This design was run with a modified .lib file in place of the original IHP SG13G2 PDK's. Gate delays, capacitances and power were changed (see the excerpt below), so these are not the results of the original IHP SG13G2. The PDK's .lef, .gds and wire RC files are unchanged.

File: src/rtl/param_alu_regfile.sv
// param_alu_regfile: WIDTH-bit ALU with register file, flag register
// and an iterative shift-add multiplier behind valid/ready handshakes.
module param_alu_regfile #(
  parameter int WIDTH = 8,
  parameter int REGS  = 8
) (
  input  logic             clk,
  input  logic             rst,
  input  logic             in_valid,
  output logic             in_ready,
  input  logic [3:0]       op,
  input  logic [WIDTH-1:0] a,
  input  logic [WIDTH-1:0] b,
  output logic             out_valid,
  input  logic             out_ready,
  output logic [WIDTH-1:0] result,
  output logic [3:0]       flags,
  output logic             busy
);
  localparam int IDX_W = $clog2(REGS);
  localparam int CNT_W = $clog2(WIDTH);

  localparam logic [3:0] OP_ADD  = 4'h0;
  localparam logic [3:0] OP_SUB  = 4'h1;
  localparam logic [3:0] OP_AND  = 4'h2;
  localparam logic [3:0] OP_OR   = 4'h3;
  localparam logic [3:0] OP_XOR  = 4'h4;
  localparam logic [3:0] OP_NOT  = 4'h5;
  localparam logic [3:0] OP_PA   = 4'h6;
  localparam logic [3:0] OP_PB   = 4'h7;
  localparam logic [3:0] OP_WR   = 4'h8;
  localparam logic [3:0] OP_RD   = 4'h9;
  localparam logic [3:0] OP_ADDR = 4'hA;
  localparam logic [3:0] OP_SUBR = 4'hB;
  localparam logic [3:0] OP_ADC  = 4'hC;
  localparam logic [3:0] OP_SBC  = 4'hD;
  localparam logic [3:0] OP_MUL  = 4'hE;
  localparam logic [3:0] OP_ROL  = 4'hF;

  typedef enum logic {S_IDLE, S_MUL} state_e;

  state_e               state_q, state_d;
  logic                 out_valid_q, out_valid_d;
  logic [WIDTH-1:0]     result_q, result_d;
  logic [3:0]           flags_q, flags_d;
  logic [WIDTH-1:0]     rf_q [REGS];
  logic [WIDTH-1:0]     rf_d [REGS];
  logic [2*WIDTH-1:0]   mcand_q, mcand_d;
  logic [WIDTH-1:0]     mplier_q, mplier_d;
  logic [2*WIDTH-1:0]   acc_q, acc_d;
  logic [CNT_W-1:0]     cnt_q, cnt_d;

  logic                 accept;
  logic                 mul_last;
  logic [IDX_W-1:0]     idx;
  logic [WIDTH-1:0]     rf_rd;
  logic [WIDTH-1:0]     b_eff;
  logic                 cin;
  logic [WIDTH:0]       sum;
  logic                 ovf;
  logic [WIDTH-1:0]     rot_amt;
  logic [2*WIDTH-1:0]   rot_full;
  logic [WIDTH-1:0]     alu_res;
  logic                 is_arith;
  logic [2*WIDTH-1:0]   acc_sum;

  assign idx      = b[IDX_W-1:0];
  assign rf_rd    = rf_q[idx];
  assign accept   = in_valid && in_ready;
  assign mul_last = busy && (cnt_q == CNT_W'(WIDTH - 1));

  assign out_valid = out_valid_q;
  assign result    = result_q;
  assign flags     = flags_q;

  // FSM: state register
  always_ff @(posedge clk) begin
    if (rst) state_q <= S_IDLE;
    else     state_q <= state_d;
  end

  // FSM: next state
  always_comb begin
    state_d = state_q;
    unique case (state_q)
      S_IDLE: if (accept && op == OP_MUL) state_d = S_MUL;
      S_MUL:  if (mul_last) state_d = S_IDLE;
    endcase
  end

  // FSM: outputs
  always_comb begin
    busy     = (state_q == S_MUL);
    in_ready = (state_q == S_IDLE) && (!out_valid_q || out_ready);
  end

  // One adder serves every add/subtract form via b_eff and cin
  always_comb begin
    b_eff = b;
    cin   = 1'b0;
    unique case (op)
      OP_SUB:  begin b_eff = ~b;     cin = 1'b1;       end
      OP_ADDR: begin b_eff = rf_rd;                    end
      OP_SUBR: begin b_eff = ~rf_rd; cin = 1'b1;       end
      OP_ADC:  begin                 cin = flags_q[0]; end
      OP_SBC:  begin b_eff = ~b;     cin = flags_q[0]; end
      default: ;
    endcase
  end

  assign sum      = {1'b0, a} + {1'b0, b_eff} + (WIDTH+1)'(cin);
  assign ovf      = (a[WIDTH-1] == b_eff[WIDTH-1]) &&
                    (sum[WIDTH-1] != a[WIDTH-1]);
  assign rot_amt  = b % WIDTH'(WIDTH);
  assign rot_full = {a, a} << rot_amt;
  assign acc_sum  = acc_q + (mplier_q[0] ? mcand_q : '0);

  always_comb begin
    alu_res  = sum[WIDTH-1:0];
    is_arith = 1'b0;
    unique case (op)
      OP_ADD, OP_SUB, OP_ADDR,
      OP_SUBR, OP_ADC, OP_SBC: is_arith = 1'b1;
      OP_AND:  alu_res = a & b;
      OP_OR:   alu_res = a | b;
      OP_XOR:  alu_res = a ^ b;
      OP_NOT:  alu_res = ~a;
      OP_PA:   alu_res = a;
      OP_PB:   alu_res = b;
      OP_WR:   alu_res = a;
      OP_RD:   alu_res = rf_rd;
      OP_ROL:  alu_res = rot_full[2*WIDTH-1:WIDTH];
      default: ;
    endcase
  end

  always_comb begin
    out_valid_d = out_valid_q && !out_ready;
    result_d    = result_q;
    flags_d     = flags_q;
    rf_d        = rf_q;
    mcand_d     = mcand_q;
    mplier_d    = mplier_q;
    acc_d       = acc_q;
    cnt_d       = cnt_q;
    if (accept) begin
      if (op == OP_MUL) begin
        mcand_d  = {{WIDTH{1'b0}}, a};
        mplier_d = b;
        acc_d    = '0;
        cnt_d    = '0;
      end else begin
        out_valid_d = 1'b1;
        result_d    = alu_res;
        flags_d     = {alu_res == '0, alu_res[WIDTH-1],
                       is_arith ? {ovf, sum[WIDTH]} : flags_q[1:0]};
        if (op == OP_WR) rf_d[idx] = a;
      end
    end
    if (busy) begin
      acc_d    = acc_sum;
      mcand_d  = mcand_q << 1;
      mplier_d = mplier_q >> 1;
      cnt_d    = cnt_q + CNT_W'(1);
      // Output register was empty at accept, so it loads unconditionally
      if (mul_last) begin
        out_valid_d = 1'b1;
        result_d    = acc_sum[WIDTH-1:0];
        flags_d     = {acc_sum[WIDTH-1:0] == '0, acc_sum[WIDTH-1],
                       1'b0, |acc_sum[2*WIDTH-1:WIDTH]};
      end
    end
  end

  always_ff @(posedge clk) begin
    if (rst) begin
      out_valid_q <= 1'b0;
      result_q    <= '0;
      flags_q     <= '0;
      mcand_q     <= '0;
      mplier_q    <= '0;
      acc_q       <= '0;
      cnt_q       <= '0;
      for (int i = 0; i < REGS; i++) rf_q[i] <= '0;
    end else begin
      out_valid_q <= out_valid_d;
      result_q    <= result_d;
      flags_q     <= flags_d;
      mcand_q     <= mcand_d;
      mplier_q    <= mplier_d;
      acc_q       <= acc_d;
      cnt_q       <= cnt_d;
      for (int i = 0; i < REGS; i++) rf_q[i] <= rf_d[i];
    end
  end

endmodule
File: config.mk
export PLATFORM = ihp-sg13g2
export DESIGN_NAME = param_alu_regfile
export DESIGN_NICKNAME = d
export VERILOG_FILES = /design/src/rtl/param_alu_regfile.sv
export SDC_FILE = /design/constraint.sdc
export NUM_CORES = 1
export LEC_CHECK = 0
export ABC_AREA = 0
export BUFFER_PORTS_ARGS = -buffer_cell sg13g2_buf_2
export CAP_MARGIN = 20
export CORE_UTILIZATION = 30
export CTS_BUF_LIST = sg13g2_buf_4
export DETAILED_ROUTE_END_ITERATION = 6
export HOLD_SLACK_MARGIN = 0.06
export LIB_FILES = /design/modified/sg13g2_stdcell_typ_1p20V_25C.lib
export PLACE_DENSITY = 0.57
export SLEW_MARGIN = 5
export SYNTH_ARGS = -nofsm -noshare
export SYNTH_HDL_FRONTEND = slang
export SYNTH_SLANG_ARGS = --single-unit
export TNS_END_PERCENT = 1
File: constraint.sdc
create_clock -name clk -period 3.9 [get_ports clk]
set_input_delay 0.195 -clock clk [delete_from_list [all_inputs] [get_ports clk]]
set_output_delay 0.195 -clock clk [all_outputs]
set_load 0.02 [all_outputs]
File: ihp-sg13g2_excerpts/config.mk
# From ihp-sg13g2/config.mk (excerpt)
# The design's config.mk overrides what is set with ?=.
export DONT_USE_CELLS += \
sg13g2_lgcp_1 \
sg13g2_sighold \
sg13g2_slgcp_1 \
sg13g2_dfrbp_2
export IO_PLACER_V ?= Metal2
export IO_PLACER_H ?= Metal3
export CORE_MARGIN ?= 17.5
export PLACE_DENSITY ?= 0.65
export MIN_ROUTING_LAYER    ?= Metal2
export MAX_ROUTING_LAYER    ?= Metal5
File: ihp-sg13g2_excerpts/tech.lef
# From ihp-sg13g2/lef/sg13g2_tech.lef (excerpt)
LAYER Metal2
  TYPE ROUTING ;
  DIRECTION VERTICAL ;
  PITCH 0.48 ;
  WIDTH 0.20 ;
END Metal2
LAYER Metal3
  TYPE ROUTING ;
  DIRECTION HORIZONTAL ;
  PITCH 0.42 ;
  WIDTH 0.20 ;
END Metal3
LAYER Metal4
  TYPE ROUTING ;
  DIRECTION VERTICAL ;
  PITCH 0.48 ;
  WIDTH 0.20 ;
END Metal4
LAYER Metal5
  TYPE ROUTING ;
  DIRECTION HORIZONTAL ;
  PITCH 0.42 ;
  WIDTH 0.20 ;
END Metal5
# From ihp-sg13g2/lef/sg13g2_stdcell.lef (excerpt)
SITE CoreSite
  CLASS CORE ;
  SIZE 0.48 BY 3.78 ;
END CoreSite
File: ihp-sg13g2_excerpts/setRC.tcl
# From ihp-sg13g2/setRC.tcl (excerpt)
# Resistance in kohm and capacitance in pF, per um of wire. Final timing uses extracted values instead.
set_layer_rc -layer Metal2 -resistance 2.53519E-03 -capacitance 1.69121E-04
set_layer_rc -layer Metal3 -resistance 1.54329E-03 -capacitance 1.82832E-04
set_layer_rc -layer Metal4 -resistance 6.31424E-04 -capacitance 1.66454E-04
set_layer_rc -layer Metal5 -resistance 6.84051E-04 -capacitance 8.57431E-05
set_wire_rc -signal -resistance 2.07259E-03 -capacitance 1.73072E-04
set_wire_rc -clock -resistance 2.48603E-03 -capacitance 1.44812E-04
File: ihp-sg13g2_excerpts/modified/cells.lib
/* Modified .lib (not the original IHP SG13G2 values) */
/* Excerpt of the modified library that the flow read. Cells: for some kinds of gate, the type with
   the most instances after synthesis of the first run. Some cells of the worst setup path after
   synthesis of the first run are included. Delay tables are given for some arcs of that path, cut
   to the rows and columns near its slews and loads. Of an arc's conditions, only those that set its
   delay on the path are kept. The other tables are samples, cut to their first index points. Other
   cells, attributes and tables are omitted. */
/* /design/modified/sg13g2_stdcell_typ_1p20V_25C.lib (modified) */
library (sg13g2_stdcell_typ_1p20V_25C) {
  delay_model : table_lookup;
  capacitive_load_unit (1,pf);
  leakage_power_unit : "1pW";
  time_unit : "1ns";
  voltage_unit : "1V";
  nom_voltage : 1.2;
  power_lut_template (POWER_7x7ds1) {
    variable_1 : input_transition_time;
    variable_2 : total_output_net_capacitance;
  }
  lu_table_template (TIMING_DELAY_7x7ds1) {
    variable_1 : input_net_transition;
    variable_2 : total_output_net_capacitance;
  }
  power_lut_template (passive_POWER_7x1ds1) {
    variable_1 : input_transition_time;
  }
  cell (sg13g2_a21o_1) {
    area : 12.7008;
    pin (X) {
      direction : "output";
      function : "((A1*A2)+B1)";
      timing () {
        related_pin : "A2";
        timing_sense : positive_unate;
        timing_type : combinational;
        when : "!B1";
        cell_fall (TIMING_DELAY_7x7ds1) {
          index_1 ("0.0186, 0.0966, 0.174");
          index_2 ("0.001, 0.0234");
          values ( \
            "0.0854701, 0.140278", \
            "0.112033, 0.167401", \
            "0.13052, 0.187057" \
          );
        }
      }
    }
    pin (A1) {
      direction : "input";
      capacitance : 0.00288063;
    }
    pin (A2) {
      direction : "input";
      capacitance : 0.00297578;
    }
    pin (B1) {
      direction : "input";
      capacitance : 0.00278953;
    }
  }
  cell (sg13g2_a21oi_1) {
    area : 9.072;
    cell_leakage_power : 106.464;
    pin (Y) {
      direction : "output";
      function : "!((A1*A2)+B1)";
      internal_power () {
        related_pin : "B1";
        rise_power (POWER_7x7ds1) {
          index_1 ("0.0186, 0.0966, 0.174");
          index_2 ("0.001, 0.0234");
          values ( \
            "0.00220478, 0.00264468", \
            "0.00214634, 0.00240001", \
            "0.00229774, 0.00232475" \
          );
        }
      }
    }
    pin (A1) {
      direction : "input";
      capacitance : 0.00319476;
    }
    pin (A2) {
      direction : "input";
      capacitance : 0.00323246;
    }
    pin (B1) {
      direction : "input";
      capacitance : 0.00305099;
    }
  }
  cell (sg13g2_and2_1) {
    area : 9.072;
    cell_leakage_power : 116.969;
    pin (X) {
      direction : "output";
      function : "(A*B)";
      timing () {
        related_pin : "B";
        timing_sense : positive_unate;
        timing_type : combinational;
        cell_fall (TIMING_DELAY_7x7ds1) {
          index_1 ("0.0186, 0.0966, 0.174");
          index_2 ("0.001, 0.0234");
          values ( \
            "0.0497703, 0.0955517", \
            "0.0788664, 0.125564", \
            "0.0978982, 0.145687" \
          );
        }
      }
    }
    pin (A) {
      direction : "input";
      capacitance : 0.00266969;
    }
    pin (B) {
      direction : "input";
      capacitance : 0.00266293;
    }
  }
  cell (sg13g2_buf_1) {
    area : 7.2576;
    cell_leakage_power : 94.8726;
    pin (X) {
      direction : "output";
      function : "A";
    }
    pin (A) {
      direction : "input";
      capacitance : 0.00239919;
    }
  }
  cell (sg13g2_buf_2) {
    area : 9.072;
    pin (X) {
      direction : "output";
      function : "A";
      timing () {
        related_pin : "A";
        timing_sense : positive_unate;
        timing_type : combinational;
        cell_rise (TIMING_DELAY_7x7ds1) {
          index_1 ("0.0186, 0.0966, 0.174");
          index_2 ("0.001, 0.0468");
          values ( \
            "0.0409299, 0.0921275", \
            "0.0682611, 0.120248", \
            "0.0859451, 0.139013" \
          );
        }
      }
    }
    pin (A) {
      direction : "input";
      capacitance : 0.00277642;
    }
  }
  cell (sg13g2_dfrbpq_1) {
    area : 48.9888;
    cell_leakage_power : 316.52;
    pin (Q) {
      direction : "output";
      function : "IQ";
      timing () {
        related_pin : "CLK";
        timing_sense : non_unate;
        timing_type : rising_edge;
        cell_rise (TIMING_DELAY_7x7ds1) {
          index_1 ("0.0186, 0.0966");
          index_2 ("0.001, 0.0234");
          values ( \
            "0.0890978, 0.126287", \
            "0.110513, 0.14803" \
          );
        }
      }
    }
    pin (CLK) {
      direction : "input";
      capacitance : 0.00210496;
      internal_power () {
        rise_power (passive_POWER_7x1ds1) {
          index_1 ("0.0186, 0.0966, 0.174");
          values ( \
            "0.0148027, 0.0142851, 0.0143204" \
          );
        }
      }
    }
    pin (D) {
      direction : "input";
      capacitance : 0.00107891;
    }
    pin (RESET_B) {
      direction : "input";
      capacitance : 0.00386586;
    }
    ff (IQ,IQN) {
      clear : "RESET_B'";
      clocked_on : "CLK";
      next_state : "D";
    }
  }
  cell (sg13g2_inv_1) {
    area : 5.4432;
    cell_leakage_power : 51.6626;
    pin (Y) {
      direction : "output";
      function : "!(A)";
      timing () {
        related_pin : "A";
        timing_sense : negative_unate;
        timing_type : combinational;
        cell_fall (TIMING_DELAY_7x7ds1) {
          index_1 ("0.0966, 0.174, 0.3294");
          index_2 ("0.001, 0.0234");
          values ( \
            "0.0373031, 0.110779", \
            "0.0473824, 0.142781", \
            "0.06013, 0.19067" \
          );
        }
      }
    }
    pin (A) {
      direction : "input";
      capacitance : 0.0025807;
    }
  }
  cell (sg13g2_mux2_1) {
    area : 18.144;
    cell_leakage_power : 113.316;
    pin (X) {
      direction : "output";
      function : "(!S*A0)+(S*A1)";
      timing () {
        related_pin : "S";
        timing_sense : negative_unate;
        timing_type : combinational;
        when : "(A0 * !A1)";
        cell_fall (TIMING_DELAY_7x7ds1) {
          index_1 ("0.0186, 0.0966");
          index_2 ("0.001, 0.0234");
          values ( \
            "0.110886, 0.163747", \
            "0.137594, 0.190398" \
          );
        }
      }
      internal_power () {
        related_pin : "S";
        rise_power (POWER_7x7ds1) {
          index_1 ("0.0186, 0.0966");
          index_2 ("0.001, 0.0234");
          values ( \
            "0.00934907, 0.00974109", \
            "0.00925499, 0.00962713" \
          );
        }
      }
    }
    pin (A0) {
      direction : "input";
      capacitance : 0.0030308;
    }
    pin (A1) {
      direction : "input";
      capacitance : 0.00314422;
    }
    pin (S) {
      direction : "input";
      capacitance : 0.00550484;
    }
  }
  cell (sg13g2_nand2_1) {
    area : 7.2576;
    cell_leakage_power : 37.373;
    pin (Y) {
      direction : "output";
      function : "!(A*B)";
    }
    pin (A) {
      direction : "input";
      capacitance : 0.00253962;
    }
    pin (B) {
      direction : "input";
      capacitance : 0.00262075;
    }
  }
  cell (sg13g2_nand3_1) {
    area : 9.072;
    pin (Y) {
      direction : "output";
      function : "!(A*B*C)";
      timing () {
        related_pin : "B";
        timing_sense : negative_unate;
        timing_type : combinational;
        cell_rise (TIMING_DELAY_7x7ds1) {
          index_1 ("0.0186, 0.0966, 0.174");
          index_2 ("0.001, 0.0234");
          values ( \
            "0.0283557, 0.0893715", \
            "0.0547651, 0.130966", \
            "0.0692451, 0.164549" \
          );
        }
      }
    }
    pin (A) {
      direction : "input";
      capacitance : 0.0025342;
    }
    pin (B) {
      direction : "input";
      capacitance : 0.00264835;
    }
    pin (C) {
      direction : "input";
      capacitance : 0.00262167;
    }
  }
  cell (sg13g2_nor2_1) {
    area : 7.2576;
    cell_leakage_power : 66.3388;
    pin (Y) {
      direction : "output";
      function : "!(A+B)";
    }
    pin (A) {
      direction : "input";
      capacitance : 0.00307109;
    }
    pin (B) {
      direction : "input";
      capacitance : 0.00294825;
    }
  }
  cell (sg13g2_nor4_2) {
    area : 21.7728;
    pin (Y) {
      direction : "output";
      function : "!(A+B+C+D)";
      timing () {
        related_pin : "A";
        timing_sense : negative_unate;
        timing_type : combinational;
        cell_rise (TIMING_DELAY_7x7ds1) {
          index_1 ("0.0186, 0.0966");
          index_2 ("0.001, 0.0468");
          values ( \
            "0.0800669, 0.278002", \
            "0.0983952, 0.296726" \
          );
        }
      }
    }
    pin (A) {
      direction : "input";
      capacitance : 0.00581647;
    }
    pin (B) {
      direction : "input";
      capacitance : 0.00577433;
    }
    pin (C) {
      direction : "input";
      capacitance : 0.00572878;
    }
    pin (D) {
      direction : "input";
      capacitance : 0.00558931;
    }
  }
  cell (sg13g2_o21ai_1) {
    area : 9.072;
    cell_leakage_power : 81.0496;
    pin (Y) {
      direction : "output";
      function : "!((A1+A2)*B1)";
      timing () {
        related_pin : "A1";
        timing_sense : negative_unate;
        timing_type : combinational;
        cell_rise (TIMING_DELAY_7x7ds1) {
          index_1 ("0.0186, 0.0966, 0.174");
          index_2 ("0.001, 0.0234, 0.039");
          values ( \
            "0.0541416, 0.181138, 0.268097", \
            "0.0772321, 0.207386, 0.294574", \
            "0.092246, 0.22985, 0.317357" \
          );
        }
      }
    }
    pin (A1) {
      direction : "input";
      capacitance : 0.00259609;
    }
    pin (A2) {
      direction : "input";
      capacitance : 0.00257226;
    }
    pin (B1) {
      direction : "input";
      capacitance : 0.00247142;
    }
  }
  cell (sg13g2_or2_1) {
    area : 9.072;
    cell_leakage_power : 62.0433;
    pin (X) {
      direction : "output";
      function : "(A+B)";
      timing () {
        related_pin : "A";
        timing_sense : positive_unate;
        timing_type : combinational;
        cell_rise (TIMING_DELAY_7x7ds1) {
          index_1 ("0.0186, 0.0966");
          index_2 ("0.001, 0.0234");
          values ( \
            "0.055803, 0.121118", \
            "0.0925951, 0.158428" \
          );
        }
      }
    }
    pin (A) {
      direction : "input";
      capacitance : 0.00202437;
    }
    pin (B) {
      direction : "input";
      capacitance : 0.00188364;
    }
  }
  cell (sg13g2_tiehi) {
    area : 7.2576;
    cell_leakage_power : 43.5496;
    pin (L_HI) {
      direction : "output";
      function : "1";
    }
  }
  cell (sg13g2_xnor2_1) {
    area : 14.5152;
    cell_leakage_power : 198.662;
    pin (Y) {
      direction : "output";
      function : "!(A^B)";
      timing () {
        related_pin : "A";
        timing_sense : non_unate;
        timing_type : combinational;
        cell_rise (TIMING_DELAY_7x7ds1) {
          index_1 ("0.0186, 0.0966, 0.174");
          index_2 ("0.001, 0.0234");
          values ( \
            "0.0337256, 0.115577", \
            "0.0508014, 0.135521", \
            "0.0614093, 0.152748" \
          );
        }
      }
    }
    pin (A) {
      direction : "input";
      capacitance : 0.00466609;
    }
    pin (B) {
      direction : "input";
      capacitance : 0.0042233;
    }
  }
}
The following results are with the modified .lib, not the original.
Word level (Yosys, flattened, before mapping). Cells that the tools add are included.

Register bits: 121. Input port bits: 24. Output and inout bits: 15. Word-level logic and storage cells: 116.

$add $sub $neg: 4. Order comparisons: 2. Equality and inequality tests: 18. Shifts and indexed selects: 1. Muxes and demuxes: 39. Bitwise operators: 9. Reductions and logical operators: 25.

Operator list (number): 2-to-1 mux 16 bit (7); bitwise mux 64 bit (1); case mux 8 bit (8 select lines) (1); 2-to-1 mux 8 bit (7); equality test 4 bit (second input constant) (8); binary-select mux 8 bit (select 3 bit) (1); demux 8 bit (select 3 bit) (1); NOT 8 bit (3); case mux 8 bit (3 select lines) (1); 2-to-1 mux 7 bit (3); adder 16 bit (1); equality test 4 x 3 -> 1 bit (second input constant) (4); logical NOT 8 bit (2); 2-to-1 mux 4 bit (4); << shifter 16 x 3 -> 16 bit (1); OR reduction 2 bit (5); adder 8 x 8 -> 9 bit (1); adder 9 x 1 -> 9 bit (1); 2-to-1 mux 3 bit (3); AND 8 bit (1); equality test 4 x 2 -> 1 bit (second input constant) (2); bitwise OR 8 bit (1); OR reduction 8 bit (1); bitwise XOR 8 bit (1); other kinds (20) (37).

Logic depth before layout (Yosys ltp). Gate-level depths: netlist of the first run.

Depth after elaboration: 15. Mapped depth: 18.

Worst setup path before layout of the first run. No wires, ideal clock.

Kind: input port to flip-flop. From: input port b[0]. To: register flags_q[3], in the netlist flags[3]. Data arrival time: 1.670 ns. Required time: 3.834 ns. Path slack: 2.165 ns. Stages: 16. Path buffers: 3. Cells stage by stage: buf_8 > buf_4 > mux4_1 > and2_1 > a21oi_2 > nor3_1 > nor4_2 > inv_1 > a21o_1 > a221oi_1 > buf_2 > nand4_1 > nand3_1 > mux2_1 > nor4_2 > a21o_1.

Word-level cells in the longest chain between the ends: 14. Elaborated cells between the ends (all ways): 19.

RTL lines: start: declaration (RTL line 13) `input logic [WIDTH-1:0] b,`; NOT 3 -> 4 bit (not written as such) (RTL line 68) `assign rf_rd = rf_q[idx];`; binary-select mux 8 bit (select 3 bit) (RTL line 68); 2-to-1 mux 8 bit (not written as such) (2 in a row) (RTL line 68); NOT 8 bit (RTL line 104) `OP_SUBR: begin b_eff = ~rf_rd; cin = 1'b1; end`; case mux 8 bit (3 select lines) (RTL line 101) `unique case (op)`; adder 8 x 8 -> 9 bit (RTL line 111) `assign sum = {1'b0, a} + {1'b0, b_eff} + (WIDTH+1)'(cin);`; adder 9 x 1 -> 9 bit (RTL line 111); case mux 8 bit (8 select lines) * (RTL line 121) `unique case (op)`; logical NOT 8 bit * (RTL line 155) `flags_d = {alu_res == '0, alu_res[WIDTH-1],`; 2-to-1 mux 4 bit * (RTL line 147) `if (op == OP_MUL) begin`; 2-to-1 mux 4 bit * (RTL line 146) `if (accept) begin`; 2-to-1 mux 4 bit (RTL line 166) `if (mul_last) begin`; 2-to-1 mux 4 bit * (RTL line 160) `if (busy) begin`; end signal: assignment (RTL line 188) `flags_q <= flags_d;`; end: declaration (RTL line 45) `logic [3:0] flags_q, flags_d;`.

Every way passes the cells marked *; elsewhere a longest branch is shown, timed or not. The select of a mux whose other input is x is not followed. A chain may end at the register's enable or synchronous reset.

Worst setup path in the final report of the first run. Ends and elaborated chain as after synthesis.

The excerpt's cells in the synthesized netlist of the first run.
Instances and area: nor2_1 (number 130, total area 943.5 sq um); nand2_1 (number 121, total area 878.2 sq um); dfrbpq_1 (number 120, total area 5878.7 sq um); a21oi_1 (number 112, total area 1016.1 sq um); buf_1 (number 101, total area 733.0 sq um); o21ai_1 (number 100, total area 907.2 sq um); and2_1 (number 73, total area 662.3 sq um); mux2_1 (number 65, total area 1179.4 sq um); inv_1 (number 40, total area 217.7 sq um); nand3_1 (number 31, total area 281.2 sq um); xnor2_1 (number 24, total area 348.4 sq um); a21o_1 (number 18, total area 228.6 sq um); buf_2 (number 12, total area 108.9 sq um); or2_1 (number 11, total area 99.8 sq um); nor4_2 (number 2, total area 43.5 sq um); tiehi (number 1, total area 7.3 sq um); types not in the excerpt (21) (number 226, total area 3012.0 sq um); all cells (number 1187, total area 16545.6 sq um).

Slew, load and delay along the worst setup path after synthesis of the first run. No wires, ideal clock.

Kind: input port to flip-flop. Arrival at the input port: 0.1950 ns.

Arc by arc: buf_8 (pins A -> X, transitions rise -> rise, input slew 0.0000 ns, output load 0.0176 pF, cell delay 0.0389 ns); buf_4 (pins A -> X, transitions rise -> rise, input slew 0.0157 ns, output load 0.0744 pF, cell delay 0.0943 ns); mux4_1 (pins S0 -> X, transitions rise -> fall, input slew 0.0647 ns, output load 0.0026 pF, cell delay 0.1792 ns); and2_1 (pins B -> X, transitions fall -> fall, input slew 0.0299 ns, output load 0.0058 pF, cell delay 0.0639 ns); a21oi_2 (pins B1 -> Y, transitions fall -> rise, input slew 0.0240 ns, output load 0.0090 pF, cell delay 0.0561 ns); nor3_1 (pins C -> Y, transitions rise -> fall, input slew 0.0548 ns, output load 0.0058 pF, cell delay 0.0343 ns); nor4_2 (pins B -> Y, transitions fall -> rise, input slew 0.0281 ns, output load 0.0190 pF, cell delay 0.1565 ns); inv_1 (pins A -> Y, transitions rise -> fall, input slew 0.1572 ns, output load 0.0079 pF, cell delay 0.0730 ns); a21o_1 (pins A2 -> X, transitions fall -> fall, input slew 0.0520 ns, output load 0.0093 pF, cell delay 0.1173 ns); a221oi_1 (pins B1 -> Y, transitions fall -> rise, input slew 0.0394 ns, output load 0.0028 pF, cell delay 0.1011 ns); buf_2 (pins A -> X, transitions rise -> rise, input slew 0.0903 ns, output load 0.0194 pF, cell delay 0.0869 ns); nand4_1 (pins B -> Y, transitions rise -> fall, input slew 0.0386 ns, output load 0.0026 pF, cell delay 0.0867 ns); nand3_1 (pins B -> Y, transitions fall -> rise, input slew 0.0742 ns, output load 0.0056 pF, cell delay 0.0618 ns); mux2_1 (pins S -> X, transitions rise -> fall, input slew 0.0478 ns, output load 0.0090 pF, cell delay 0.1397 ns); nor4_2 (pins A -> Y, transitions fall -> rise, input slew 0.0417 ns, output load 0.0030 pF, cell delay 0.0942 ns); a21o_1 (pins A2 -> X, transitions rise -> rise, input slew 0.0696 ns, output load 0.0011 pF, cell delay 0.0906 ns).

Data arrival time: 1.6696 ns. Required time: 3.8344 ns. Path slack: 2.1647 ns.

The following results are with the modified .lib, not the original.
==> results of run 1 <==
[worst reg2reg max path, stage by stage, from the launching register on]
cell and delay [ns]:
dfrbpq_1 0.10, inv_1 0.14, and2_1 0.20, nand3_1 0.36
nor4_1 0.38, nand2_1 0.32, buf_1 0.16, mux2_1 0.13
and2_1 0.06
[logic make-up after synthesis]
family                    Yosys count  share of synthesized area
other                               1                   0.000439
buffers and inverters             165                     0.0787
AOI/OAI and AO/OA                 310                      0.190
muxes                              77                     0.0989
and+or+nand+nor                   480                      0.247
DFF                               120                      0.355
xor gates and xnor gates           34                     0.0298
[cell type report]
cell class / count / area, um^2 / area share
clock buffers: 49 / 711 / 0.0390
repair buffers: 150 / 1160 / 0.0634
clock inverters: 8 / 43.5 / 0.00239
inverters: 41 / 225 / 0.0123
multi-input cells: 901 / 9360 / 0.513
flip-flops and latches: 120 / 5880 / 0.322
tie cells: 120 / 871 / 0.0477
[flip-flops by register name, indices dropped and copies added (netlist names)]
name,flops
flags,4
cnt_q,3
mplier_q,8
busy,1
rf_q,64
acc_q,16
out_valid,1
mcand_q,16
result,7
[metal layers]
metal / GRT usage / wire [um]
Metal4: 0.000236 / 1030
Metal2: 0.154 / 18300
Metal3: 0.117 / 17800
Metal5: 0 / 0
[worst min path at each step]
stage	startpoint	to	slack, ns
2_1_floorplan	acc_q[15]	acc_q[15]	0.17
6_report	b[7]	mplier_q[7]	0.11
5_1_grt	b[7]	mplier_q[7]	0.09
4_1_cts	b[7]	mplier_q[7]	0.1
3_5_place_dp	acc_q[15]	acc_q[15]	0.18
3_3_place_gp	acc_q[15]	acc_q[15]	0.18
[where the power goes]
group	switching (uW)	internal [uW]
Sequential	6.24	2260
Combinational	198	116
Clock	343	464
Total	547	2840
[cell usage in the layout, fill, tap and decap left out, drive strengths merged, types with 18 or more instances in the layout]
| cell type | n |
|---|---|
| a21o | 18 |
| a21oi | 115 |
| a221oi | 32 |
| a22oi | 45 |
| and2 | 74 |
| buf | 199 |
| dfrbpq | 120 |
| inv | 49 |
| mux2 | 65 |
| nand2 | 121 |
| nand3 | 31 |
| nor2 | 131 |
| nor2b | 20 |
| nor3 | 26 |
| o21ai | 100 |
| tiehi | 120 |
| xnor2 | 24 |
[per-stage QoR]
step	total power, uW	hold WS, ns	instance area [um^2]	std cells
2_1_floorplan	2510	0.169	17400	1306
4_1_cts	3390	0.0967	18200	1389
3_5_place_dp	2590	0.180	17500	1332
5_1_grt	3500	0.0866	18200	1389
3_3_place_gp	2590	0.177	17500	1332
6_report	3390	0.110	18200	1389
==> summary.md, run 1 <==
| Metric | Value |
|---|---|
| Fmax | 465 MHz |
| Vias in the first global route | 8704 |
| Clock buffer depth | 3 |
| Clk slew on worst S/H paths | roughly 0.030 ns |
| CP Capture Type | flop |
| Max incr delay on CP | between 0.3 and 0.4 ns |
| Routed WL per cell | around 27 um |
| Ports | 39 |
| WP buf/inv | 4 |
| Final worst-path setup slack | 1.75 ns |
| Post-route ant nets | 0 |
| Number of DRC violations after detailed-routing iteration 0 | 483 |
| Synth top cells by count | nor2_1, nand2_1, dfrbpq_1 |
| Post-synth top area cell | dfrbpq_1 |
| Pwr dens | 186 nW/um^2 |
| Pin count of the biggest net entering global routing | 17 |
| Post-DP HPWL | 28700 um |
| First-pass GRT wire length | 57900 um |
| Slew Viols, Final | 0 |
| LEAKAGE | 1.70 uW |
| Vias | ~8600 |
| DRT Wirelength | 37100 um |
| Total grt overflow | 0 |
| Setup tns final | 0 ns |
| Area Growth Syn to Fin | 10.3% |
| Seq cells post-synth | 120 |
| Critical R2R Launch | busy |
| RSZ-0062 raised after global routing | no |
| Die Y | 270 um |
| Clk_skew | 0.0100 ns |
| Mapped cell area | 16500 um^2 |
| First-pass DRT Iterations | 4 |
| All-Layer GR Usage | 0.0670 |
| Largest cells by area after synthesis | dfrbpq_1, mux2_1, a21oi_1 |
| Initial antenna violation count | 0 |
| Crit path from | b[0] |
| Post-Syn Instances | 1187 |
| Worst-Margin Slew | 0.404 ns |
| Warnings, synthesis | 1 |
| Outcome | finished, violations left |
| Worst-path maximum fanout | 8 |
| Final weighted congestion in routability-driven placement | 0.467 |
| Share of cells above drive strength 1 | 0.0691 |
| Root buf cell | buf_4 |
| Req. time, crit path | 4.10 ns |
| FP Rows | 61 |
| Startpoint Class | input pin |
| Tapcells | 0 |
| Remaining DRCs | 0 |
| Maximum VDD drop | 0.00946 V |
| Critical path capture point | flags[3] |
| CP Depth | 16 |
| Prevailing post-synth register cell | dfrbpq_1 |
| Syn_area_per_cell | around 14 um^2 |
| Die area | 72800 um^2 |
| Failing checks | max-fanout violations |
| CTS resizes | 0 |
| Clk sinks | 120 |
| Cell with the most instances after synthesis | nor2_1 |
| Post-route core utilization | 0.338 |
| Tmin final | 2.15 ns |
| Net count, final | roughly 1400 |
| Worst r2r dst | rf_q[7] |
| H-Tree Level Count | 5 |
| R2R cell count | 8 |
| CTS tree | built |
| Initial Utilization | 0.306 |
| Hold_buf cts | 0 |
| CP top delay family | compound AO/OA/AOI/OAI gates |
| Reg-to-reg setup timing slack | 1.99 ns |
| Final Hold Vio Count | 0 |
| Final setup vio count | 0 |
| # fillers | 3643 |
| Post-CTS Setup Bufs | 0 |
| Cells on Worst Hold Path | 3 |
| DIE WIDTH | 270 um |
| Final Cycle Share | 0.552 |
| Crit path kind | in2reg |
| Worst rel slew slack | 0.839 |
| HP Class | in2reg |
| Post-synth cell types | 37 |
| Critical Path AT | 2.35 ns |
| Worst slack, placed | 1.55 ns |
| Total CTS buffers | 49 |
| Slowest CP cell | a221oi_1 |
| Crit path cell chain | buf_2 -> buf_1 -> buf_1 -> buf_1 -> a221oi_1 -> o21ai_1 -> o21ai_1 -> a221oi_1 -> nand2_1 -> nand3_1 -> nand4_1 -> or2_1 -> a221oi_1 -> nand4_1 -> nor4_2 -> a21o_1 |
| Placeable Area | 54000 um^2 |
| Post-DR vias/cell | 6.19 |
| Max Cap Viol | 0 |
| Pins over their fanout limit | 1 |
| Worst skew pair latency | approximately 0.27 ns |
| Diode count | 0 |
| Post-synthesis sequential area ratio | 0.355 |
| Yosys top cell area share | 0.355 |
| Port Buf Inserts | 38 |
Power figures use the tool's default switching activity.
==> inputs of run 2 (changes only) <==
==> constraint.sdc (replaced) <==
create_clock -name clk -period 2.3 [get_ports clk]
set_input_delay 0.115 -clock clk [delete_from_list [all_inputs] [get_ports clk]]
set_output_delay 0.115 -clock clk [all_outputs]
set_load 0.02 [all_outputs]
The following results are with the modified .lib, not the original.
==> run 2 against run 1 <==
  * The flow still finishes with violations (max-fanout violations)
  * Final area up 1.2%
  * Wire length grew 0.96%
  * Highest routed layer is now Metal5
  * Largest cell class unchanged
  * Non-clock buffer count increased by 22
==> summary.md, run 2 (same netlist as run 1, synthesis figures left out) <==
| Metric | Value |
|---|---|
| Outcome | finished, violations left |
| Failing checks | max-fanout violations |
| CP Capture Type | flop |
| Maximum VDD drop | 0.00574 V (-39%) |
| Commonest non-fill, non-tap cells in the layout | nor2_1, buf_1, nand2_1, dfrbpq_1, tiehi |
| Placeable Area | 54000 um^2 (unchanged) |
| Die Y | 270 um (unchanged) |
| Cell Count, Final, Fillers Out | 1411 (+1.6%) |
| Final setup vio count | 0 (unchanged) |
| First-pass GRT wire length | 58500 um (+0.95%) |
| Pwr dens | 312 nW/um^2 (+68%) |
| R2R cell count | 14 (+6) |
| Post-route ant nets | 0 (unchanged) |
| Sequential power share | 0.668 (about the same) |
| Startpoint Class | flop |
| DIE WIDTH | 270 um (unchanged) |
| Switching Fraction | 0.162 (+0.000215) |
| Final weighted congestion in routability-driven placement | 0.492 (+5.2%) |
| Fmax | 527 MHz |
| RSZ-0062 raised after global routing | no |
| # fillers | 3618 (-0.69%) |
| Tmin final | 1.90 ns |
| Number of flip-flops under the largest register name | 64 (unchanged) |
| Vias in the first global route | 8777 (+0.84%) |
| Slew Viols, Final | 0 (unchanged) |
| Max Cap Viol | 0 (unchanged) |
| Max incr delay on CP | 0.31 ns (about the same) |
| Total grt overflow | 0 (unchanged) |
| Worst-Margin Slew | 0.451 ns (+0.0468 ns) |
| Regs by FF count | rf_q x64, acc_q x16, mcand_q x16 |
| DRT Wirelength | 37400 um (+0.96%) |
| Post-DP HPWL | 29200 um (+1.7%) |
| CP top delay family | compound AO/OA/AOI/OAI gates |
| Cell Int Power | 4820 uW (+70%) |
| All-Layer GR Usage | 0.0678 (+0.000706) |
| Routed WL per cell | 26.5 um (-0.61%) |
| Worst-path maximum fanout | 7 (-1) |
| Number of DRC violations after detailed-routing iteration 0 | 554 (+15%) |
| Port Buf Inserts | 38 (unchanged) |
| Share of cells above drive strength 1 | 0.0695 (+0.000340) |
| Initial Utilization | 0.306 (unchanged) |
| Top cell by count, worst path | a21oi_1 |
| Worst r2r dst | acc_q[14] |
| Diode count | 0 (unchanged) |
| Crit path cell chain | buf_1 -> nand2_1 -> a221oi_1 -> nor3_1 -> a221oi_1 -> o21ai_1 -> nand3_1 -> a21oi_1 -> o21ai_1 -> a21oi_1 -> or3_1 -> a21oi_1 -> mux2_1 -> a21oi_1 |
| Vias | 8790 (+2.3%) |
| Dpl cells | 1348 (+1.2%) |
| Net count, final | 1429 (+1.6%) |
| Crit path from | mcand_q[3] |
| Clock network power share | 0.239 (about the same) |
| Pin count of the biggest net entering global routing | 17 (unchanged) |
| Pins over their fanout limit | 1 (unchanged) |
| Final Cycle Share | 0.825 |
| CTS tree | built |
| Most common cell after layout, fill and taps aside | nor2_1 |
| Critical R2R Launch | mcand_q[3] |
| Final Hold Vio Count | 0 (unchanged) |
| Clk_skew | 0.0103 ns (+0.000236 ns) |
| Overall Power | 5760 uW (+70%) |
| Critical Path AT | 2.09 ns (-0.26 ns) |
| Clock buffer depth | 3 (unchanged) |
| Post-route core utilization | 0.342 (+0.00403) |
| FP Rows | 61 (unchanged) |
| Critical path capture point | acc_q[14] |
| Die area | 72800 um^2 (unchanged) |
| Req. time, crit path | 2.49 ns (-1.61 ns) |
| Clk slew on worst S/H paths | 0.03 ns (about the same) |
| Remaining DRCs | 0 (unchanged) |
| Root buf cell | buf_4 |
| Worst rel slew slack | 0.820 (-0.0187) |
| Reg-to-reg setup timing slack | 0.40 ns (-1.59 ns) |
| Tapcells | 0 (unchanged) |
| P_sw | 930 uW (+70%) |
| Post-DR vias/cell | 6.23 (+0.70%) |
| Worst skew pair latency | 0.27 ns (about the same) |
| Setup tns final | 0 ns (unchanged) |
| H-Tree Level Count | 5 (unchanged) |
| Clk sinks | 120 (unchanged) |
| LEAKAGE | 1.70 uW (-0.41%) |
| Initial antenna violation count | 0 (unchanged) |
| Total CTS buffers | 49 (unchanged) |
| WP buf/inv | 1 (-3) |
| Gate power share | 0.094 (about the same) |
| Area Growth Syn to Fin | 11.6% |
| Ports | 39 (unchanged) |
| Slowest CP cell | a221oi_1 |
| Top reg by flops | rf_q |
| First-pass DRT Iterations | 4 (unchanged) |
| Crit path kind | reg2reg |
| HP Class | in2reg |
| CP Depth | 14 (-2) |
run 2: cell types whose count changed in the layout (fill, tap and decap cells not counted):
cell and change:
buf_1 +14, dlygate4sd3_1 +6, buf_2 +2
run 2: area by class of cell:
type                    instances  area, um^2  area share
inverters                      41         225      0.0122
clock inverters                 8        43.5     0.00236
multi-input cells             901        9360       0.507
clock buffers                  49         711      0.0385
flip-flops and latches        120        5880       0.318
tie cells                     120         871      0.0472
repair buffers                172        1380      0.0745
run 2: what timing repair did:
action / 4_1_cts / 5_1_grt
hold endpoints to repair: 10 / 0
setup buffers: 0 / 0
hold buffers: 6 / 0
resized for setup: 0 / 0
run 2: power by group through the flow:
stage	Sequential [uW]	Clock (uW)	Combinational, uW
3_5_place_dp	3870	0	525
6_report	3840	1370	540
4_1_cts	3840	1390	533
2_1_floorplan	3880	0	385
5_1_grt	3840	1510	596
3_3_place_gp	3870	0	523
run 2: worst min path at each step:
stage / start / to / cells after the start
after global placement: acc_q[15] / acc_q[15] / 2
after detailed placement: mplier_q[2] / mplier_q[1] / 2
after global routing: b[6] / mplier_q[6] / 5
final: b[6] / mplier_q[6] / 5
after floorplan: acc_q[15] / acc_q[15] / 2
after CTS: b[6] / mplier_q[6] / 5
run 2: metal layers:
metal / vias up / track usage / wire, um
Metal5: - / 0 / 44
Metal4: 7 / 0.000649 / 1080
Metal3: 209 / 0.112 / 17000
Metal2: 4034 / 0.163 / 19300
Metal1: 4540 / - / -
run 2: worst min-delay path, stage by stage:
cell and delay, ns:
buf_2 0.07, nand2_1 0.04, a21oi_1 0.05, a21oi_1 0.04
nor2_1 0.02
run 2: through the flow:
stage,instance area [um^2],hold slack (ns),setup slack (ns)
2_1_floorplan,17400,0.169,0.645
3_3_place_gp,17600,0.178,0.229
3_5_place_dp,17600,0.184,0.188
4_1_cts,18500,0.0774,0.415
5_1_grt,18500,0.0721,0.195
6_report,18500,0.0888,0.402
==> inputs of run 3 (changes only) <==
==> constraint.sdc (replaced) <==
create_clock -name clk -period 1.8 [get_ports clk]
set_input_delay 0.09 -clock clk [delete_from_list [all_inputs] [get_ports clk]]
set_output_delay 0.09 -clock clk [all_outputs]
set_load 0.02 [all_outputs]
The following results are with the modified .lib, not the original.
==> run 3 against run 2 <==
  * Register-to-register slack got worse by 0.34 ns
  * Final area rose by 5.3%
  * Clock-buffer cell count did not move
  * Non-clock buffer count rose by 114
  * Power rose by 29%
  * Highest routed layer unchanged
  * Global-route usage rose by 0.27 points
  * Utilization rose by 1.8 points
  * Combinational power rose by 46%
  * Hold slack improved by 0.019 ns
  * Critical endpoint is now flags[3]
  * Clock power rose by 27%
  * The run still ends with max-fanout violations unresolved
  * Worst setup slack got worse by 0.34 ns
  * Sequential power rose by 28%
==> summary.md, run 3 (same netlist as run 1, synthesis figures left out) <==
| Metric | Value |
|---|---|
| Outcome | finished, violations left |
| Failing checks | max-fanout violations |
| Worst-Margin Slew | 0.346 ns (-0.104 ns) |
| Clock buffer depth | 3 (unchanged) |
| Clk sinks | 120 (unchanged) |
| Net count, final | 1543 (+8.0%) |
| Critical R2R Launch | rf_q[2] |
| Clk_skew | 0.00919 ns (-0.00107 ns) |
| LEAKAGE | 1.66 uW (-2.4%) |
| R2R cell count | 16 (+2) |
| Top reg by flops | rf_q |
| Tapcells | 0 (unchanged) |
| Seq. cell area | 5880 um^2 (unchanged) |
| RSZ-0062 raised after global routing | yes |
| Startpoint Class | flop |
| Worst skew pair latency | 0.27 ns (about the same) |
| Vias | 9216 (+4.8%) |
| All-Layer GR Usage | 0.0704 (+0.00268) |
| Max Cap Viol | 0 (unchanged) |
| Remaining DRCs | 0 (unchanged) |
| Crit path kind | reg2reg |
| Initial Utilization | 0.306 (unchanged) |
| Critical Path AT | 1.95 ns (-0.14 ns) |
| First-pass DRT Iterations | 5 (+1) |
| Tmin final | 1.74 ns (-0.155 ns) |
| # fillers | 3600 (-0.50%) |
| Post-DR vias/cell | 6.04 (-3.0%) |
| Worst rel slew slack | 0.862 (+0.0416) |
| First-pass GRT wire length | 60600 um (+3.7%) |
| Pins over their fanout limit | 1 (unchanged) |
| Maximum VDD drop | 0.0143 V (+150%) |
| Pin count of the biggest net entering global routing | 17 (unchanged) |
| FP Rows | 61 (unchanged) |
| Placeable Area | 54000 um^2 (unchanged) |
| Slew Viols, Final | 0 (unchanged) |
| Final Hold Vio Count | 0 (unchanged) |
| Most common cell after layout, fill and taps aside | buf_1 |
| Diode count | 0 (unchanged) |
| Fin area | 19400 um^2 (+5.3%) |
| Die Y | 270 um (unchanged) |
| Critical path capture point | flags[3] |
| Fmax | 574 MHz (+8.9%) |
| DIE WIDTH | 270 um (unchanged) |
| Worst-path maximum fanout | 4 (-3) |
| Area Growth Syn to Fin | 17.5% |
| Port Buf Inserts | 38 (unchanged) |
| Multi-input logic area | 9360 um^2 (about the same) |
| Overall Power | 7440 uW (+29%) |
| Regs by FF count | rf_q x64, acc_q x16, mcand_q x16 |
| Worst r2r dst | flags[3] |
| Final setup vio count | 0 (unchanged) |
| Final weighted congestion in routability-driven placement | 0.482 (-1.9%) |
| Number of flip-flops under the largest register name | 64 (unchanged) |
| Die area | 72800 um^2 (unchanged) |
| Req. time, crit path | 2.00 ns (-0.49 ns) |
| DRT Wirelength | 39000 um (+4.3%) |
| CP Capture Type | flop |
| Vias in the first global route | 9060 (+3.2%) |
| Final Cycle Share | 0.968 (+0.143) |
| Reg-to-reg setup timing slack | 0.06 ns (-0.34 ns) |
| Area after DPL | 18400 um^2 (+4.7%) |
| Total grt overflow | 0 (unchanged) |
| Post-DP HPWL | 30300 um (+3.8%) |
| CTS tree | built |
| Number of DRC violations after detailed-routing iteration 0 | 517 (-6.7%) |
| Crit path from | rf_q[2] |
| Commonest non-fill, non-tap cells in the layout | buf_1, nor2_1, nand2_1, dfrbpq_1, tiehi |
| Ports | 39 (unchanged) |
| Total CTS buffers | 49 (unchanged) |
| HP Class | in2reg |
| Pwr dens | 383 nW/um^2 (+23%) |
| Post-route ant nets | 0 (unchanged) |
| Clk slew on worst S/H paths | 0.03 ns (about the same) |
| Routed WL per cell | 25.6 um (-3.5%) |
| H-Tree Level Count | 5 (unchanged) |
| Share of cells above drive strength 1 | 0.0866 (+0.0171) |
| Root buf cell | buf_4 |
| Initial antenna violation count | 0 (unchanged) |
run 3: changes by cell type in the layout (fill, tap and decap cells not counted), sizes merged:
cell	change
buf	+111
dlygate4sd3	+3
run 3: layout make-up:
cell class | count | share of cell area
clock inverters | 8 | 0.00224
inverters | 41 | 0.0116
flip-flops and latches | 120 | 0.302
repair buffers | 286 | 0.121
clock buffers | 49 | 0.0366
multi-input cells | 901 | 0.482
tie cells | 120 | 0.0448
run 3: worst min path at each step:
stage	end	depth (start not counted)	slack, ns	start
floorplan	acc_q[15]	2	0.17	acc_q[15]
global placement	acc_q[15]	2	0.18	acc_q[15]
detailed placement	rf_q[28]	2	0.19	rf_q[28]
CTS	mcand_q[0]	4	0.09	a[0]
global route	mcand_q[0]	4	0.10	a[0]
finish	mcand_q[0]	4	0.11	a[0]
run 3: per-stage QoR:
step	utilization	setup slack, ns	hold slack (ns)	setup TNS (ns)	std cells
2_1_floorplan	-	0.170	0.169	0	1306
5_1_grt	0.360	-0.0598	0.104	-0.187	1525
3_3_place_gp	0.342	-0.0640	0.181	-0.205	1449
6_report	0.360	0.0574	0.107	0	1525
4_1_cts	0.358	0.00205	0.0929	0	1515
3_5_place_dp	0.342	-0.123	0.186	-0.320	1449
run 3: repair_timing:
| action | CTS | global route |
|---|---|---|
| hold endpoints to repair | 14 | 0 |
| hold buffers | 9 | 0 |
| gates resized for setup | 0 | 1 |
| setup buffers | 0 | 11 |
| setup endpoints to repair | 0 | 8 |
run 3: where the power goes:
part           switching (uW)  total, uW  internal [uW]
registers                14.2       4910           4900
logic                     462        789            327
clock network             734       1740           1010
run 3: per-layer routing:
| metal | GRT usage | wire (um) | part of all wire | vias to the layer above |
|---|---|---|---|---|
| Metal1 | - | - | - | 4757 |
| Metal2 | 0.168 | 19500 | 0.50 | 4178 |
| Metal3 | 0.117 | 17900 | 0.46 | 275 |
| Metal4 | 0.00142 | 1530 | 0.039 | 6 |
| Metal5 | 0 | 55 | 0.0014 | - |
run 3: critical path, stage by stage (launching register included):
cell,delay (ns)
dfrbpq_1,0.10
mux2_1,0.09
a22oi_1,0.09
o21ai_1,0.11
o21ai_1,0.11
a221oi_1,0.07
buf_2,0.08
buf_1,0.06
o21ai_1,0.07
a21oi_1,0.04
a221oi_1,0.23
buf_2,0.11
nand4_1,0.09
nand3_1,0.07
mux2_1,0.15
nor4_2,0.10
a21o_1,0.10
